===== config.mk =====
export PLATFORM = asap7
export DESIGN_NAME = not_alu_golden
export DESIGN_NICKNAME = d
export VERILOG_FILES = /design/src/rtl/alu_chk_pkg.sv /design/src/rtl/not_alu_golden.sv
export SDC_FILE = /design/constraint.sdc
export NUM_CORES = 1
export LEC_CHECK = 0
export ABC_AREA = 0
export ABC_CLOCK_PERIOD_IN_PS = 170
export BUFFER_PORTS_ARGS = -buffer_cell BUFx2_ASAP7_75t_R
export CORE_AREA = 2 2 6.1 6.3
export CORNER = WC
export DETAILED_ROUTE_END_ITERATION = 6
export DIE_AREA = 0 0 8.1 8.3
export PLACE_DENSITY = 0.77
export SLEW_MARGIN = 25
export SYNTH_ARGS = -nofsm -noshare
export SYNTH_HDL_FRONTEND = slang
export SYNTH_SLANG_ARGS = --single-unit

===== constraint.sdc =====
# times in ps, capacitances in fF
create_clock -name vclk -period 170
set_clock_uncertainty 20 [all_clocks]
set_input_delay 8.5 -clock vclk [all_inputs]
set_output_delay 8.5 -clock vclk [all_outputs]
set_load 2 [all_outputs]

===== src/rtl/alu_chk_pkg.sv =====
// rtl/alu_chk_pkg.sv - shared constants and types for the ALU response checkers
// Contents:
//   DEFAULT_WIDTH      default operand/result width
//   FLAG_OF/CARY/EQ    bit positions inside the packed {of, cary, eq} flag vector
//   chk_state_t        checker FSM state encoding
//   pack_flags()       builds the packed flag vector from the three flag bits
package alu_chk_pkg;

    localparam int DEFAULT_WIDTH = 32;

    localparam int FLAG_OF   = 2;
    localparam int FLAG_CARY = 1;
    localparam int FLAG_EQ   = 0;

    typedef enum logic [1:0] {
        ST_IDLE   = 2'd0,
        ST_RUN    = 2'd1,
        ST_DRAIN  = 2'd2,
        ST_REPORT = 2'd3
    } chk_state_t;

    function automatic logic [2:0] pack_flags(
        input logic of_f,
        input logic cary_f,
        input logic eq_f
    );
        logic [2:0] f;
        f            = '0;
        f[FLAG_OF]   = of_f;
        f[FLAG_CARY] = cary_f;
        f[FLAG_EQ]   = eq_f;
        return f;
    endfunction

endpackage


===== src/rtl/not_alu_golden.sv =====
// rtl/not_alu_golden.sv - combinational golden model of the NOT-ALU operation
// Ports:
//   a          operand applied to the ALU
//   exp_s      expected result (~a)
//   exp_flags  expected {of, cary, eq}; of and cary are never set by NOT
module not_alu_golden
    import alu_chk_pkg::*;
#(
    parameter int WIDTH = DEFAULT_WIDTH
) (
    input  logic [WIDTH-1:0] a,
    output logic [WIDTH-1:0] exp_s,
    output logic [2:0]       exp_flags
);

    always_comb begin
        exp_s              = ~a;
        exp_flags          = '0;
        exp_flags[FLAG_EQ] = (exp_s == '0);
    end

endmodule


==> impl_metrics.ini, run 1 <==
[detailed_routing]
drt-total-wl_um = 245
via_per_inst = 4.12
firstDrtPassIters = 2
postRouteAntennaNets = 0
drtIter0Drc = 1
num_vias = 639
drc = 0
routedWlPerCell_um = 1.58

[sta]
whs_ps = 54.2
rsz0062_at_grt = true
tightest_slew_ps = 25.9
fin_crit_sh_pct = 137
final_hold_viol_count = 0
drv_slew = 0
setup_viol = 1
min_period_ps = 233
slew_headroom_pct = 91.9
fin_ws_ps = -63.3
max_freq_mhz = 4290
fin_tns_setup_ps = -63.3

[cells_and_area]
nets = 159
fin_area_um2 = 10.6
final_cell_mix = BUFx2 (65), INVx1 (32), BUFx6f (8)
fin_util_pct = 65.7
fillers = 113
drive_above_1_share_pct = 66.4
final_cells = 155
final_common_cell = BUFx2
syn_to_final_growth_pct = 312
antennaDiodeCount = 0
seq_cell_count = 0
seqCellArea_um2 = 0
nClkBuffers = 0

[worst_setup_path]
startpoint_type = input pin
critPathKind = in2out
critical-path-max-stage-delay_ps = 55
critPathMaxFanout = 2
cp_num_buf_inv = 2
slowest_stage = AND5x1
crit_path_end_kind = output pin
cp_cell_sequence = BUFx3, AND4x1, AND5x1, AND4x2, BUFx6f
cp_top_family = simple AND/OR/NAND/NOR gates
crit_arrival_ps = 205
crit_required_ps = 142

[global_routing]
track_usage_pct = 4.21
grt_start_max_net_pins = 3
grt_pass1_wl_um = 359
grt_pass1_vias = 703
gr-total-overflow = 0

[power]
powerDensity_mw_per_mm2 = 4200
combPwrFrac_pct = 100.0
p_sw_mw = 0.0173
internal_power_mw = 0.0272
sw_frac_of_total_pct = 38.8
p_total_mw = 0.0447
clkPwrFrac_pct = 0
p_leak_nw = 136
power_frac_seq_pct = 0
ir_worst_vdd_mv = 0.946

[outcome]
violations = setup timing
run_status = finished, violations left

[die]
coreArea_um2 = 16.2
io_pins = 67
die_x_um = 8.10
die_y_um = 8.30
dieArea_um2 = 67.2
rows = 15
start_util_pct = 15.9

[worst_hold_path]
min_delay_path_depth = 3
min_path_type = in2out
worstHoldStart = a[0]
min_to = exp_s[0]

[logic_synthesis]
ys_warn_count = 1
syn-instance-count = 44
yosysUniqueCellTypes = 6
synth_area_um2 = 2.58
syn_area_per_cell_um2 = 0.0587
ys_seq_area_share_pct = 0

[placement]
dp_slack_ps = -76.6
port_buffers = 65
dp_cells = 155
place_congestion = 0.540
dp_hpwl_um = 241
dpl_cell_area_um2 = 9.33

[clock_network]
cts_setup_buffers = 0
cts_hold_buffers = 0

[run]
maxCapViolations = 0
layout make-up:
type	instances	area, um2	share of cell area, %
multi-input cells	9	0.991	9.33
repair buffers	82	7.28	68.5
inverters	32	1.40	13.2
well taps	30	0.875	8.23
tie cells	2	0.0875	0.823
how the worst max path moves through the flow:
stage / startpoint / to / slack, ps / cells after the start
2_1_floorplan: a[6] / exp_flags[0] / -19 / 3
3_3_place_gp: a[6] / exp_flags[0] / -74 / 5
3_5_place_dp: a[6] / exp_flags[0] / -77 / 5
4_1_cts: a[5] / exp_flags[0] / -64 / 5
5_1_grt: a[13] / exp_flags[0] / -70 / 5
6_report: a[29] / exp_flags[0] / -63 / 5
synth_stat cells (all sizes together):
master,number,share of area (%)
INV,32,54
AND4,5,20
AND5,4,18
BUF,2,5.6
TIELO,1,1.7
layer usage:
metal	wire length (um)	up-vias	global-route usage, %
M7	0	-	0
M6	0	0	0
M5	45	0	3.86
M4	48	36	4.26
M3	90	73	7.71
M2	60	251	5.42
M1	-	279	-
timing repair:
action                                  CTS  global route
endpoints found under the setup margin    1             1
resized for setup                        42             1
pin swaps                                 5             0
kinds of logic (layout without fill, tap and decap cells):
group                  after synthesis  after routing  share of synthesized area, %
buffers and inverters               34            114                          59.9
other                                1              2                          1.69
AND/OR/NAND/NOR                      9              9                          38.4
power groups by stage:
stage | Sequential (mW) | Clock, mW | Combinational, mW
6_report | 0 | 0 | 0.0447
2_1_floorplan | 0 | 0 | 0.0108
3_3_place_gp | 0 | 0 | 0.0381
4_1_cts | 0 | 0 | 0.0451
5_1_grt | 0 | 0 | 0.0468
3_5_place_dp | 0 | 0 | 0.0386
(Power assumes the default switching activity.)
==> run 2, diff against run 1 <==
--- a/config.mk
+++ b/config.mk
@@ -8,11 +8,13 @@
 export ABC_AREA = 0
 export ABC_CLOCK_PERIOD_IN_PS = 170
 export BUFFER_PORTS_ARGS = -buffer_cell BUFx2_ASAP7_75t_R
-export CORE_AREA = 2 2 6.1 6.3
+export CELL_PAD_IN_SITES_DETAIL_PLACEMENT = 0
+export CELL_PAD_IN_SITES_GLOBAL_PLACEMENT = 1
+export CORE_MARGIN = 2
+export CORE_UTILIZATION = 10
 export CORNER = WC
 export DETAILED_ROUTE_END_ITERATION = 6
-export DIE_AREA = 0 0 8.1 8.3
-export PLACE_DENSITY = 0.77
+export PLACE_DENSITY = 0.95
 export SLEW_MARGIN = 25
 export SYNTH_ARGS = -nofsm -noshare
 export SYNTH_HDL_FRONTEND = slang
==> run 2 against run 1 <==
The flow still finishes with violations (setup timing). Final cell count increased by 2.6%. First-iteration DRC count grew to 4.0 times the previous value. Die area rose by 23%. Via count shrank 0.47%. Critical path depth did not move. Global-route usage is 0.54 points lower. Clock-buffer cell count unchanged. Largest cell class unchanged. Largest power group unchanged.
==> impl_metrics.ini, run 2 (synthesized netlist as in run 1, its figures left out) <==
[power]
ir_worst_vdd_mv = 1.14
p_total_mw = 0.0446
p_leak_nw = 137
powerDensity_mw_per_mm2 = 4140

[sta]
final_hold_viol_count = 0
drv_slew = 0
rsz0062_at_grt = true
min_period_ps = 235
slew_headroom_pct = 92.0
fin_ws_ps = -65.3
fin_crit_sh_pct = 138
setup_viol = 1
tightest_slew_ps = 25.8
max_freq_mhz = 4250

[die]
io_pins = 67
coreArea_um2 = 24.4
rows = 18
dieArea_um2 = 82.4
die_x_um = 9.08
die_y_um = 9.08
start_util_pct = 10.6

[worst_setup_path]
critPathLaunch = a[15]
startpoint_type = input pin
critical-path-max-stage-delay_ps = 55
crit_path_end_kind = output pin
crit_arrival_ps = 207
cp_num_buf_inv = 2
crit_required_ps = 142
critPathMaxFanout = 2
critPathKind = in2out
cp_cell_sequence = BUFx12f, AND4x1, AND5x1, AND4x2, BUFx6f
cp_top_family = simple AND/OR/NAND/NOR gates
slowest_stage = AND5x1

[cells_and_area]
drive_above_1_share_pct = 65.9
seqCellArea_um2 = 0
fillers = 145
nClkBuffers = 0
nets = 157
multiInputGateArea_um2 = 0.991
antennaDiodeCount = 0
final_common_cell = BUFx2
syn_to_final_growth_pct = 317
fin_util_pct = 44.1
final_cell_mix = BUFx2 (63), INVx1 (32), BUFx6f (9)
seq_cell_count = 0

[detailed_routing]
postRouteAntennaNets = 0
via_per_inst = 4.00
wl_m3_um = 94
drt-total-wl_um = 258
drtIter0Drc = 4
num_vias = 636
firstDrtPassIters = 2
routedWlPerCell_um = 1.62
wl_m4_um = 56
drc = 0
wl_m2_um = 77

[run]
maxCapViolations = 0

[global_routing]
track_usage_pct = 3.68
grt_start_max_net_pins = 3
gr-total-overflow = 0
grt_pass1_wl_um = 377
grt_pass1_vias = 684

[outcome]
violations = setup timing
run_status = finished, violations left

[placement]
place_congestion = 0.535
dp_slack_ps = -76.9
dp_hpwl_um = 246
port_buffers = 65

[worst_hold_path]
min_path_type = in2out
worstHoldStart = a[16]

[clock_network]
cts_hold_buffers = 0
cts_setup_buffers = 0
[run 2: changes by cell type in the layout (fill, tap and decap cells not counted)]
cell / change
BUFx2: -2
BUFx6f: +1
BUFx4f: +2
BUFx3: -3
[run 2: where the power goes]
part | internal [mW] | switching (mW) | total [mW]
combinational | 0.0272 | 0.0172 | 0.0446
clock | 0 | 0 | 0
sequential | 0 | 0 | 0
[run 2: layout make-up]
type | instances | share of cell area, %
tie cells | 2 | 0.812
repair buffers | 80 | 67.3
inverters | 32 | 13.0
well taps | 36 | 9.74
multi-input cells | 9 | 9.20
[run 2: path summary, 6_finish.rpt]
kind / end / slack (ps) / cells past startpoint
setup / recovery: exp_flags[0] / -65 / 5
hold / removal: exp_s[16] / 52 / 3
[run 2: routing by layer]
| layer | part of all wire (%) | GRT usage [%] |
|---|---|---|
| M2 | 30 | 5.82 |
| M3 | 36 | 6.90 |
| M4 | 22 | 4.08 |
| M5 | 11 | 1.45 |
| M6 | 0 | 0 |
| M7 | 0 | 0 |
[run 2: stage by stage]
stage	cells	area (um2)	hold slack (ps)	TNS [ps]
after CTS	159	10.4	52.6	-65.8
after global placement	159	9.36	58.2	-77.0
after detailed placement	159	9.36	58.7	-76.9
final	159	10.8	52.1	-65.3
after floorplan	45	2.62	9.49	-18.8
after global routing	159	10.8	54.0	-71.8
[run 2: timing repair]
item,in CTS,in global routing
gates resized for setup,37,10
pin swaps,5,5
setup endpoints to repair,1,1
